`src/rtl/alu_issue_pkg.sv`:
```
// Shared types and default sizes for the ALU issue/writeback controller.
package alu_issue_pkg;

  localparam int ALU_DW   = 4;
  localparam int ALU_NREG = 4;
  localparam int ALU_AW   = 2;

  typedef logic [2:0] alu_op_t;

  typedef enum logic [1:0] {
    IDLE = 2'd0,
    EXEC = 2'd1,
    DONE = 2'd2
  } issue_state_t;

endpackage

```
`src/rtl/alu_issue_regfile.sv`:
```
// NREG x DW register file: two asynchronous read ports and one write path
// in which an ALU writeback overrides a direct load to the same entry.
module alu_issue_regfile
  import alu_issue_pkg::*;
#(
  parameter int DW   = ALU_DW,
  parameter int NREG = ALU_NREG,
  parameter int AW   = ALU_AW
) (
  input  logic          clk,
  input  logic          rst_n,
  input  logic [AW-1:0] ra1,
  input  logic [AW-1:0] ra2,
  output logic [DW-1:0] rd1,
  output logic [DW-1:0] rd2,
  input  logic          wb_en,
  input  logic [AW-1:0] wb_addr,
  input  logic [DW-1:0] wb_data,
  input  logic          ld_en,
  input  logic [AW-1:0] ld_addr,
  input  logic [DW-1:0] ld_data
);

  logic [DW-1:0] regs_reg  [NREG];
  logic [DW-1:0] regs_next [NREG];

  genvar gi;
  generate
    for (gi = 0; gi < NREG; gi++) begin : g_entry
      logic wb_hit;
      logic ld_hit;
      assign wb_hit = wb_en && (wb_addr == AW'(gi));
      assign ld_hit = ld_en && (ld_addr == AW'(gi));
      // Writeback checked first so it wins over a same-cycle load.
      assign regs_next[gi] = wb_hit ? wb_data : (ld_hit ? ld_data : regs_reg[gi]);
    end
  endgenerate

  always_ff @(posedge clk or negedge rst_n) begin
    if (!rst_n) begin
      for (int i = 0; i < NREG; i++) regs_reg[i] <= '0;
    end else begin
      for (int i = 0; i < NREG; i++) regs_reg[i] <= regs_next[i];
    end
  end

  assign rd1 = regs_reg[ra1];
  assign rd2 = regs_reg[ra2];

endmodule

```
`src/rtl/alu_issue_ctrl.sv`:
```
// Issue/writeback controller in front of the combinational ALU.
// Optional ALU_ISSUE_CNT_EN adds an 8-bit wrapping handshake counter (issue_cnt).
module alu_issue_ctrl
  import alu_issue_pkg::*;
#(
  parameter int DW   = ALU_DW,
  parameter int NREG = ALU_NREG,
  parameter int AW   = ALU_AW
) (
  input  logic          clk,
  input  logic          rst_n,
  input  logic          in_valid,
  output logic          in_ready,
  input  logic [2:0]    in_op,
  input  logic [AW-1:0] in_rs1,
  input  logic [AW-1:0] in_rs2,
  input  logic [AW-1:0] in_rd,
  input  logic          ld_en,
  input  logic [AW-1:0] ld_addr,
  input  logic [DW-1:0] ld_data,
  output logic [DW-1:0] alu_a,
  output logic [DW-1:0] alu_b,
  output logic [2:0]    alu_op,
  input  logic [DW-1:0] alu_result,
  input  logic          alu_cout,
  output logic          out_valid,
  input  logic          out_ready,
  output logic [DW-1:0] out_data,
  output logic          out_cout,
  output logic [AW-1:0] out_rd
`ifdef ALU_ISSUE_CNT_EN
  ,
  output logic [7:0]    issue_cnt
`endif
);

  issue_state_t  state_reg;
  logic [AW-1:0] rd_reg;
  logic [DW-1:0] a_reg;
  logic [DW-1:0] b_reg;
  alu_op_t       op_reg;
  logic [DW-1:0] data_reg;
  logic          cout_reg;
  logic [AW-1:0] out_rd_reg;
  logic [DW-1:0] rf_rd1;
  logic [DW-1:0] rf_rd2;
  logic          wb_en;

  assign wb_en = (state_reg == EXEC);

  alu_issue_regfile #(
    .DW   (DW),
    .NREG (NREG),
    .AW   (AW)
  ) u_rf (
    .clk     (clk),
    .rst_n   (rst_n),
    .ra1     (in_rs1),
    .ra2     (in_rs2),
    .rd1     (rf_rd1),
    .rd2     (rf_rd2),
    .wb_en   (wb_en),
    .wb_addr (rd_reg),
    .wb_data (alu_result),
    .ld_en   (ld_en),
    .ld_addr (ld_addr),
    .ld_data (ld_data)
  );

  // Operands latch only on accept, so ALU inputs are stable through EXEC
  // and keep their last values afterwards.
  always_ff @(posedge clk or negedge rst_n) begin
    if (!rst_n) begin
      state_reg  <= IDLE;
      rd_reg     <= '0;
      a_reg      <= '0;
      b_reg      <= '0;
      op_reg     <= '0;
      data_reg   <= '0;
      cout_reg   <= 1'b0;
      out_rd_reg <= '0;
    end else begin
      case (state_reg)
        IDLE: begin
          if (in_valid) begin
            a_reg     <= rf_rd1;
            b_reg     <= rf_rd2;
            op_reg    <= in_op;
            rd_reg    <= in_rd;
            state_reg <= EXEC;
          end
        end
        EXEC: begin
          data_reg   <= alu_result;
          cout_reg   <= alu_cout;
          out_rd_reg <= rd_reg;
          state_reg  <= DONE;
        end
        DONE: begin
          if (out_ready) state_reg <= IDLE;
        end
        default: state_reg <= IDLE;
      endcase
    end
  end

`ifdef ALU_ISSUE_CNT_EN
  logic [7:0] cnt_reg;

  always_ff @(posedge clk or negedge rst_n) begin
    if (!rst_n) begin
      cnt_reg <= 8'd0;
    end else if (state_reg == DONE && out_ready) begin
      cnt_reg <= cnt_reg + 8'd1;
    end
  end

  assign issue_cnt = cnt_reg;
`endif

  assign in_ready  = (state_reg == IDLE);
  assign out_valid = (state_reg == DONE);
  assign alu_a     = a_reg;
  assign alu_b     = b_reg;
  assign alu_op    = op_reg;
  assign out_data  = data_reg;
  assign out_cout  = cout_reg;
  assign out_rd    = out_rd_reg;

endmodule

```
`config.mk`:
```
export PLATFORM = asap7
export DESIGN_NAME = alu_issue_ctrl
export DESIGN_NICKNAME = d
export VERILOG_FILES = /design/src/rtl/alu_issue_pkg.sv /design/src/rtl/alu_issue_regfile.sv /design/src/rtl/alu_issue_ctrl.sv
export SDC_FILE = /design/constraint.sdc
export NUM_CORES = 1
export LEC_CHECK = 0
export ABC_CLOCK_PERIOD_IN_PS = 150
export BUFFER_PORTS_ARGS = -buffer_cell BUFx2_ASAP7_75t_R
export CAP_MARGIN = 30
export CORE_MARGIN = 1.2
export CORE_UTILIZATION = 34
export CORNER = BC
export CTS_BUF_LIST = BUFx4_ASAP7_75t_R BUFx8_ASAP7_75t_R
export DETAILED_ROUTE_END_ITERATION = 16
export PLACE_DENSITY_LB_ADDON = 0.15
export REMOVE_ABC_BUFFERS = 1
export SLEW_MARGIN = 30
export SYNTH_ARGS = -nofsm -noshare
export SYNTH_HDL_FRONTEND = slang
export SYNTH_SLANG_ARGS = --single-unit
```
`constraint.sdc`:
```
# times in ps, capacitances in fF
create_clock -name clk -period 150 [get_ports clk]
set_input_delay 22.5 -clock clk [delete_from_list [all_inputs] [get_ports clk]]
set_output_delay 22.5 -clock clk [all_outputs]
set_load 1 [all_outputs]
```
# Word-level counts from Yosys, hierarchy flattened
# Index checks and enable logic that the tools add are counted.
# Widths: inputs -> output; s select.
# classes
magnitude_cmp,2
eq_ne,10
n_mux,17
n_bitwise,2
reduce_logical,17
# op_table
operator,count
$mux 4,12
$bmux 4 s2,2
$eq 2x2->1 const B,5
$logic_and 1x1->1,8
$reduce_bool 2->1,4
$eq 2x1->1 const B,3
$ge 3x3->1 const B,2
$logic_not 2->1,3
$not 2->3,2
$pmux 2 s3,1
$mux 2,2
$reduce_and 2->1,2
$ne 2x1->1 const B,1
$ne 2x2->1 const B,1
# word_totals
word_cells,60
inputBits,25
ff_bits,38

# Depth between registers and ports, before layout
# Gate-level depths: netlist of run 1.
# depth
word_depth,4
mapped_depth,5

# Hierarchy
# A second synthesis of run 1 with hierarchy kept.
# unflattened
cells_unflattened,246
area_unflattened_um2,34.453
# modules_own_cells
module,n_inst,cells_each,area_each_um2
alu_issue_regfile,1,151,20.354
alu_issue_ctrl,1,95,14.099

# Worst setup path after synthesis of run 1
# No wires, ideal clock.
# synth_timing
path_type,register to register
from,reg state_reg[1]
to,"reg a_reg[0], in the netlist alu_a[0]"
path_slack_ps,0.1
arrival_time_ps,135.0
stages_incl_launch_ff,5
required_time_ps,135.2
period_less_slack_ps,149.9
setup_time_ps,14.8
n_path_buf,2
cell_sequence,DFFASRHQNx1 -> AND3x1 -> BUFx6f -> BUFx12f -> OA222x2
# synth_via
elab_chain_cells,2
# synth_rtl
element,line,source
from (decl),alu_issue_ctrl.sv:37,issue_state_t state_reg;
from (signal assigned),alu_issue_ctrl.sv:74,state_reg <= IDLE;
from (signal assigned),alu_issue_ctrl.sv:90,state_reg <= EXEC;
from (signal assigned),alu_issue_ctrl.sv:97,state_reg <= DONE;
$logic_not 2->1,alu_issue_ctrl.sv:83,case (state_reg)
$reduce_and 2->1 (no line),n/a,
to (signal assigned),alu_issue_ctrl.sv:86,a_reg <= rf_rd1;
to (decl),alu_issue_ctrl.sv:39,logic [DW-1:0] a_reg;
# Every way passes these cells.
# A chain may end at the register's enable or synchronous reset.

# Final worst setup path of run 1
# layout_timing
from,reg state_reg[0]
to,reg u_rf.regs_reg[14] (netlist bit)
# layout_via
elab_chain_cells,3
# layout_rtl
element,line,source
$eq 2x1->1 *,alu_issue_ctrl.sv:49,assign wb_en = (state_reg == EXEC);
$logic_and 1x1->1 *,alu_issue_regfile.sv:32,assign wb_hit = wb_en && (wb_addr == AW'(gi));
$mux 4 or $reduce_bool 2->1 (tied branches),n/a,
to (decl),alu_issue_regfile.sv:24,logic [DW-1:0] regs_reg [NREG];
# Every way passes the cells marked *; elsewhere a longest branch is shown, timed or not.

==> results of run 1 <==
-- tightest hold or removal path: stages --
cell and delay (ps):
BUFx2 10, BUFx2 14, BUFx6f 19
-- cells in the mapped netlist --
master	number	area, um^2
BUFx3	11	0.962
NAND3x1	1	0.160
INVx2	4	0.233
OA21x2	18	1.84
AND4x1	20	2.04
BUFx12f	1	0.262
NOR2x1	13	1.14
NAND2x1	12	1.05
INVx1	41	1.79
OR5x1	16	1.87
AND3x1	6	0.525
OA222x2	8	1.40
DFFASRHQNx1	38	14.4
BUFx2	6	0.437
AO21x1	24	2.10
BUFx4f	1	0.117
OR3x1	5	0.437
TIEHIx1	1	0.0437
AND2x2	1	0.0875
OA31x2	20	4.37
BUFx6f	3	0.437
-- power groups by stage --
stage | sequential, uW | combinational (uW) | clock, uW
after global routing | 788 | 1360 | 237
after detailed placement | 796 | 1160 | 0
final | 778 | 1300 | 224
after floorplan | 829 | 783 | 0
after global placement | 794 | 1160 | 0
after CTS | 779 | 1280 | 226
-- logic make-up after synthesis --
kind of cell | after synthesis | share of synthesized area, %
buf+inv | 67 | 11.9
simple gates | 74 | 20.5
flops | 38 | 40.3
compound gates | 70 | 27.2
other cells | 1 | 0.122
-- metal layers --
layer	routed length, um	track usage (%)	vias up	part of all wire [%]
M2	345	14.5	1532	41
M4	78	2.06	17	9.2
M6	0	0	0	0
M1	-	-	1049	-
M3	404	12.9	156	48
M7	0	0	-	0
M5	17	1.37	0	2.0
-- final cells by class --
class / instances / area (um^2)
Timing Repair Buffer: 74 / 6.44
Clock buffer: 5 / 0.510
Multi-Input combinational cell: 144 / 17.3
Inverter: 45 / 2.11
Sequential cell: 38 / 14.4
Clock inverter: 3 / 0.190
Tie cell: 38 / 1.66
Tap cell: 74 / 2.16
Fill cell: 545 / 56.6
-- worst max path at each step --
stage | slack, ps | from | to
3_3_place_gp | -4 | state_reg[0]$_DFFE_PN0P_ | rd_reg[1]$_DFFE_PN0P_
4_1_cts | -14 | state_reg[0]$_DFFE_PN0P_ | in_ready
2_1_floorplan | -43 | state_reg[1]$_DFFE_PN0P_ | alu_a[0]$_DFFE_PN0P_
5_1_grt | -16 | state_reg[0]$_DFFE_PN0P_ | u_rf.regs_reg[4]$_DFFE_PN0P_
3_5_place_dp | -2 | state_reg[0]$_DFFE_PN0P_ | rd_reg[1]$_DFFE_PN0P_
6_report | -15 | state_reg[0]$_DFFE_PN0P_ | u_rf.regs_reg[14]$_DFFE_PN0P_
-- through the flow --
stage / instance area (um^2) / setup slack [ps] / cells / utilization [%] / power, uW
final: 44.8 / -15.2 / 421 / 44.2 / 2300
after floorplan: 35.1 / -43.2 / 265 / - / 1610
after global routing: 44.8 / -16.4 / 421 / 44.2 / 2390
after global placement: 41.9 / -4.23 / 396 / 41.3 / 1950
after detailed placement: 41.9 / -2.21 / 396 / 41.3 / 1960
after CTS: 44.5 / -13.9 / 419 / 43.9 / 2290
-- repair_timing --
item / in CTS / in global routing
gates cloned: 0 / 1
setup buffers: 7 / 1
resized for setup: 22 / 2
endpoints found under the hold margin: 18 / 0
setup endpoints to repair: 19 / 39
hold buffers: 8 / 0
pin swaps: 23 / 17
==> impl_results.md, run 1 <==
- Status: finished with violations
- Failing checks: negative setup slack
- Drt first pass iters: 2
- Relative slew slack: around 83%
- Tcrit/Tclk final: 110%
- Overall die width: 12.6 um
- Core area: 101 um^2
- Average size of a mapped cell: 0.143 um^2
- Die Y: 12.6 um
- Final Hold Vio Count: 0
- WL final: 845 um
- Min setup slack post-route: -15.2 ps
- Worst slew pin tran: 54.0 ps
- Worst r2r dst: u_rf.regs_reg[14]$_DFFE_PN0P_
- RSZ-0062 raised after global routing: true
- Mapped Area: about 36 um^2
- CP Launch Type: register
- GR Overflow Total: 0
- Synth cell types: 21
- Synth warnings: 1
- Worst Hold Class: primary input to asynchronous set/reset pin
- Cts bufs inserted: 5
- Power share of the clock group: 9.7%
- Final RePlAce weighted congestion: 0.523
- CP max stage cell: DFFASRHQNx1
- Worst Reg-to-Reg Cells: 5
- Die area: 160 um^2
- CP Class: register to register
- Crit-path cells: BUFx3, BUFx4f, INVx4, AND4x2, OA31x2
- Switching share of power: 36.4%
- Clk sink count: 38
- DR WL/cell: 2.01 um
- Max Slew Vio Count: 0
- Reg clk slew, reported paths: 18 ps
- Sequential area share after synthesis: approximately 40%
- Cell family with most CP delay: flip-flops
- Tmin final: 165 ps
- Most frequent cells in the layout: 50 x BUFx2, 41 x INVx1, 38 x DFFASRHQNx1, 38 x TIEHIx1, 24 x AO21x1
- I/O pin count: 45
- Reg2Reg Setup Slack: -15 ps
- Crit-path max FO: 6
- CTS tree: built
- PD cells: 51400 nW/um^2
- Nets: 371
- Worst Clk Skew: 1.80 ps
- Setup violators final: 38
- # diodes: 0
- Htree depth: 2
- Setup TNS: -324 ps
- Initial Util: a little over a third
- GRT Overall Usage: 6.37%
- Register bit total from synthesis: 38
- Vias per cell: 6.54
- Detail Route Antenna Nets: 0
- WHS: between 0.6 and 0.7 ps
- 1st-iter DRT viols: 76
- CP endpoint kind: register
- Residual DRC: 0
- Sequential share of power: 33.8%
- DP Wirelength: 628 um
- WP data required: 179 ps
- Vias: 2754
- Internal power: 1470 uW
- CP Buf/Inv Count: 3
- Later-pin clock latency in the skew report: 42 ps
- FF-to-FF Start: state_reg[0]$_DFFE_PN0P_
- Layout cell share with drive strength beyond 1: 40.1%
- Floorplan row count: 37
- Max reg flops: 16
- Synthesis-to-finish area growth: 25.4%
- Commonest non-fill, non-tap cell in the layout: BUFx2
- Max Cap Violations: 0
- Switch Pwr: approximately 840 uW
- Crit path DAT: 194 ps
- Static leakage: about 0.020 uW
- # port buffers: between 40 and 50
- Vias in the first global route: 2454
- Achievable frequency: between 6 and 7 GHz
- Gate power share: a little under three fifths
- Crit path largest cell delay: 49 ps
- First-pass GRT wire length: roughly 1300 um
- Critical path depth in cells: 5
- Clock root cell: BUFx4
- Worst VDD drop: ~12 mV
- Largest net degree at the start of global routing: 27
- Post-Syn Instances: 250
- CTS Buffer Depth: 2
No activity file was read; power rests on OpenSTA's default activity.
==> run 2, diff against run 1 <==
Settings changed: SYNTH_HIERARCHICAL set to 1, SYNTH_MINIMUM_KEEP_SIZE set to 0.
==> impl_results.md, run 2 <==
- Status: finished with violations
- Failing checks: negative setup slack
- Tmin final: approximately 160 ps
- Asr flop ratio synth: 100%
- GRT Overall Usage: 6.12%
- Cell family with most CP delay: flip-flops
- Synth area leader: DFFASRHQNx1
- CP Class: register to primary output
- # port buffers: 44
- Commonest non-fill, non-tap cell in the layout: BUFx2
- Register bit total from synthesis: 38
- Wire length on M2: 281 um
- RSZ-0062 raised after global routing: true
- Synth cell types: 27
- Cts bufs inserted: 5
- Synth area leaders: DFFASRHQNx1 42%, AO21x1 8.6%, OA31x2 7.6%, NOR2x1 6.6%, OA22x2 5.1%
- PD cells: approximately 50000 nW/um^2
- CP max stage cell: DFFASRHQNx1
- Floorplan row count: 36
- Crit path DAT: around 130 ps
- Vias: about 2600
- Htree depth: 2
- Worst Hold Class: primary input to asynchronous set/reset pin
- Largest net degree at the start of global routing: 21
- Most frequent cells after synthesis: 38 x DFFASRHQNx1, 38 x INVx1, 34 x AO21x1, 26 x NOR2x1
- Reg2Reg Setup Slack: -6 ps
- Nets: around 380
- First-pass GRT wire length: 1200 um
- Synth warnings: 33
- Cell mode on critical path: BUFx6f
- Layout fillers: 539
- Max Cap Violations: 0
- Mapped Area: between 30 and 40 um^2
- Die area: 155 um^2
- Synthesis-to-finish area growth: 27.8%
- I/O pin count: 45
- Static leakage: 0.0203 uW
- Setup violators final: 14
- WL final: 760 um
- WHS: 2.93 ps
- CTS Buffer Depth: 2
- Wire length on M4: 67 um
- CP endpoint kind: primary output
- Post-Syn Instances: roughly 250
- CP Launch Type: register
- Later-pin clock latency in the skew report: 42 ps
- Vias per cell: 6.11
- DP Wirelength: 583 um
- Core area: 97.1 um^2
- Final RePlAce weighted congestion: 0.525
- WP data required: between 100 and 150 ps
- Post-synth top area share: about two fifths
- 1st-iter DRT viols: 101
- Final Hold Vio Count: 0
- Min setup slack post-route: -7.13 ps
- Worst Clk Skew: 2.66 ps
- Drt first pass iters: 3
- Clock root cell: BUFx4
- Average size of a mapped cell: 0.140 um^2
- Crit-path cells: BUFx6f, AND2x4, BUFx6f
- Crit path largest cell delay: 49 ps
- GR Overflow Total: 0
- # diodes: 0
- CTS tree: built
- Clk sink count: 38
- Wire length on M3: approximately 370 um
- Detail Route Antenna Nets: 0
- Residual DRC: 0
- Die Y: 12.5 um
- Post-Route Utilization: 45.4%
- Setup TNS: -61.2 ps
- Reg clk slew, reported paths: ~18 ps
- Synth Flop Type: DFFASRHQNx1
- Overall die width: 12.5 um
- Relative slew slack: a little over four fifths
- Achievable frequency: roughly 6.4 GHz
- CP Buf/Inv Count: 2
- Most frequent cells in the layout: 57 x BUFx2, 38 x DFFASRHQNx1, 38 x TIEHIx1
- Worst VDD drop: 10.6 mV
- Max reg flops: 16
- Worst slew pin tran: about 54 ps
- DR WL/cell: 1.79 um
- Tcrit/Tclk final: 105%
- Vias in the first global route: between 2000 and 2500
- Max Slew Vio Count: 0
- Sequential area share after synthesis: 41.8%
- Initial Util: between 30% and 40%
- Layout cell share with drive strength beyond 1: between 40% and 50%
- Crit-path max FO: 6
-- run 2: cell count changes after synthesis, sizes merged, moves of 6 or more --
cell	before	now
AND2	1	7
AND4	20	4
AO21	24	40
BUF	22	14
NOR2	13	26
OA21	18	2
OA211	0	8
OA22	0	12
OA222	8	0
OA31	20	12
OR5	16	0
-- run 2: cell families after synthesis --
logic type,Yosys count,share of synthesized area (%)
compound gates,86,30.8
buf+inv,56,10.4
flops,38,41.8
other cells,2,0.254
simple gates,64,16.8
-- run 2: worst reg2reg max path: stages (launching register included) --
cell         delay, ps
DFFASRHQNx1         48
INVx2               12
NAND2x1             10
INVx2               16
BUFx3               18
AO33x2              23
OA22x2              17
-- run 2: worst paths after layout --
kind | endpoint | start | depth (start not counted)
setup / recovery | in_ready | state_reg[1]$_DFFE_PN0P_ | 3
hold / removal | out_data[0]$_DFFE_PN0P_ | rst_n | 3
setup reg to reg | u_rf/regs_reg[7]$_DFFE_PN0P_ | state_reg[0]$_DFFE_PN0P_ | 6
hold reg to reg | out_cout$_DFFE_PN0P_ | out_cout$_DFFE_PN0P_ | 2
max in group asynchronous | u_rf/regs_reg[9]$_DFFE_PN0P_ | rst_n | 4
min in group clk | rd_reg[1]$_DFFE_PN0P_ | in_rd[1] | 3
-- run 2: where the power goes --
| part | internal [uW] | total, uW | switching [uW] | leakage, uW |
|---|---|---|---|---|
| clock | 116 | 252 | 136 | 0.000631 |
| sequential | 651 | 792 | 141 | 0.00438 |
| combinational | 651 | 1150 | 502 | 0.0153 |
-- run 2: layout make-up --
class / count / area (um^2) / share of cell area [%]
timing repair buffer: 77 / 6.23 / 14.1
clock inverter: 2 / 0.146 / 0.331
inverter: 42 / 1.95 / 4.44
tie: 38 / 1.66 / 3.77
multi-input combinational: 150 / 16.9 / 38.3
clock buffer: 6 / 0.685 / 1.56
tap: 72 / 2.10 / 4.77
sequential: 38 / 14.4 / 32.7
-- run 2: through the flow --
stage	std cells	total power (uW)	instance area, um^2	setup WS (ps)
global placement	397	1860	40.9	-8.65
CTS	423	2200	43.8	-8.43
global route	425	2280	44.0	-12.0
floorplan	268	1560	34.4	-50.7
detailed placement	397	1870	40.9	-10.8
finish	425	2200	44.0	-7.13
-- run 2: per-layer routing --
layer  up-vias  GRT usage, %  share of wire (%)
M7           -             0                  0
M5           0          1.96                5.0
M3         145          12.9                 49
M1        1018             -                  -
M4          34          1.85                8.8
M2        1398          13.0                 37
M6           0             0                  0
-- run 2: what timing repair did --
| item | 4_1_cts | 5_1_grt |
|---|---|---|
| setup buffers | 4 | 1 |
| pin swaps | 10 | 9 |
| gates resized for setup | 17 | 2 |
| endpoints found under the hold margin | 34 | 1 |
| endpoints found under the setup margin | 31 | 31 |
| hold buffers | 14 | 1 |
| gates cloned | 0 | 0 |
==> run 3, diff against run 2 <==
Settings changed: CORE_ASPECT_RATIO set to 1.1.
==> impl_results.md, run 3 (synthesis results as in run 2) <==
- Status: finished with violations
- Failing checks: negative setup slack
- CTS Buffer Depth: 2
- Setup violators final: 14
- DR WL/cell: 1.79 um
- Clock root cell: BUFx4
- GRT Overall Usage: roughly 5.9%
- Hold path depth: 3
- Max Cap Violations: 0
- Largest net degree at the start of global routing: 39
- Worst VDD drop: 12.5 mV
- Nets: around 370
- CP endpoint kind: register
- Final RePlAce weighted congestion: 0.521
- Die area: 155 um^2
- Die Y: 13.0 um
- PD cells: 49800 nW/um^2
- GR Overflow Total: 0
- Synthesis-to-finish area growth: 26.9%
- Commonest non-fill, non-tap cell in the layout: BUFx2
- Setup TNS: -94.6 ps
- Static leakage: 0.0199 uW
- Vias: 2598
- Relative slew slack: approximately 82%
- Min setup slack post-route: -10.3 ps
- Non-Filler Instances: 423
- Sequential share of power: 36.5%
- Achievable frequency: 6.24 GHz
- Crit-path cells: INVx2, NAND2x1, INVx2, AND2x4, AO32x1, OA22x2
- DP Wirelength: 552 um
- # port buffers: 44
- CTS tree: built
- # diodes: 0
- Switch Pwr: roughly 780 uW
- 1st-iter DRT viols: 71
- Core area: 97.5 um^2
- Crit path DAT: around 190 ps
- Placed cell area: 41.1 um^2
- Reg clk slew, reported paths: 19 ps
- Cell mode on critical path: INVx2
- Cell family with most CP delay: flip-flops
- Tmin final: 160 ps
- WL final: 758 um
- Floorplan row count: 38
- Switching share of power: 35.7%
- WHS: 1.22 ps
- Vias in the first global route: 2418
- Worst slew pin tran: between 50 and 60 ps
- Setup WS pre-CTS: -5.20 ps
- Later-pin clock latency in the skew report: 42 ps
- Overall die width: 12.0 um
- Gate power share: 52.0%
- CP max stage cell: DFFASRHQNx1
- Worst Clk Skew: a little over 3 ps
- Clk sink count: 38
- Cts bufs inserted: 5
- Design area: 43.7 um^2
- Critical path depth in cells: 6
- I/O pin count: 45
- Most frequent cells in the layout: 53 x BUFx2, 38 x DFFASRHQNx1, 38 x TIEHIx1
- Worst Reg-to-Reg Cells: 6
- First-pass GRT wire length: 1190 um
- CP Launch Type: register
- Final Hold Vio Count: 0
- Tcrit/Tclk final: 107%
- Power share of the clock group: 11.6%
- Max reg flops: 16
- Internal power: 1400 uW
- Max Slew Vio Count: 0
- Initial Util: 35.3%
- Layout cell share with drive strength beyond 1: 40.9%
- Htree depth: 2
- Residual DRC: 0
- RSZ-0062 raised after global routing: true
- Placed Instances: roughly 400
- Vias per cell: about 6.1
- Crit path largest cell delay: 51 ps
- CP Buf/Inv Count: 2
- Detail Route Antenna Nets: 0
- WP data required: 179 ps
- Crit-path max FO: 6
- Drt first pass iters: 2
- CP Class: register to register
- Worst Hold Class: primary input to register
[run 3: metrics by stage]
step	util, %	total power, uW
CTS	44.4	2180
finish	44.8	2180
floorplan	-	1560
detailed placement	42.2	1870
global placement	42.2	1860
global route	44.8	2260
[run 3: what timing repair did]
action / 4_1_cts / 5_1_grt
gates resized for setup: 15 / 3
cloned: 0 / 1
setup endpoints to repair: 27 / 16
setup buffers: 2 / 0
hold endpoints to repair: 47 / 7
pin swaps: 11 / 5
hold buffers: 8 / 3
[run 3: path summary, 6_finish.rpt]
check / start / slack, ps / endpoint
hold / removal: alu_cout / 1 / out_cout$_DFFE_PN0P_
hold reg to reg: out_cout$_DFFE_PN0P_ / 48 / out_cout$_DFFE_PN0P_
setup reg to reg: state_reg[0]$_DFFE_PN0P_ / -10 / u_rf/regs_reg[10]$_DFFE_PN0P_
max in group asynchronous: rst_n / 130 / u_rf/regs_reg[8]$_DFFE_PN0P_
setup / recovery: state_reg[0]$_DFFE_PN0P_ / -10 / u_rf/regs_reg[10]$_DFFE_PN0P_
min in group asynchronous: rst_n / 3 / alu_op[2]$_DFFE_PN0P_
[run 3: final cells by class]
| type | count | area (um^2) |
|---|---|---|
| tap | 76 | 2.22 |
| multi-input combinational | 150 | 16.9 |
| tie | 38 | 1.66 |
| clock buffer | 6 | 0.685 |
| fill | 553 | 53.8 |
| inverter | 42 | 1.95 |
| clock inverter | 2 | 0.146 |
| timing repair buffer | 71 | 5.79 |
| sequential | 38 | 14.4 |
[run 3: routing by layer]
| metal | share of wire, % | global-route usage, % | up-vias | wire length (um) |
|---|---|---|---|---|
| M1 | - | - | 1006 | - |
| M2 | 43 | 14.0 | 1453 | 327 |
| M3 | 47 | 11.3 | 116 | 360 |
| M4 | 7.0 | 1.98 | 23 | 53 |
| M5 | 2.1 | 1.44 | 0 | 16 |
| M6 | 0 | 0 | 0 | 0 |
| M7 | 0 | 0 | - | 0 |
[run 3: tightest hold or removal path, cell delays in order]
cell and delay (ps):
BUFx2 11, AND3x1 11, AO21x1 13
[run 3: power groups by stage]
stage | registers (uW) | clock network (uW) | logic, uW
6_report | 794 | 251 | 1130
5_1_grt | 806 | 271 | 1190
4_1_cts | 795 | 259 | 1120
3_5_place_dp | 804 | 0 | 1060
3_3_place_gp | 802 | 0 | 1060
2_1_floorplan | 800 | 0 | 761
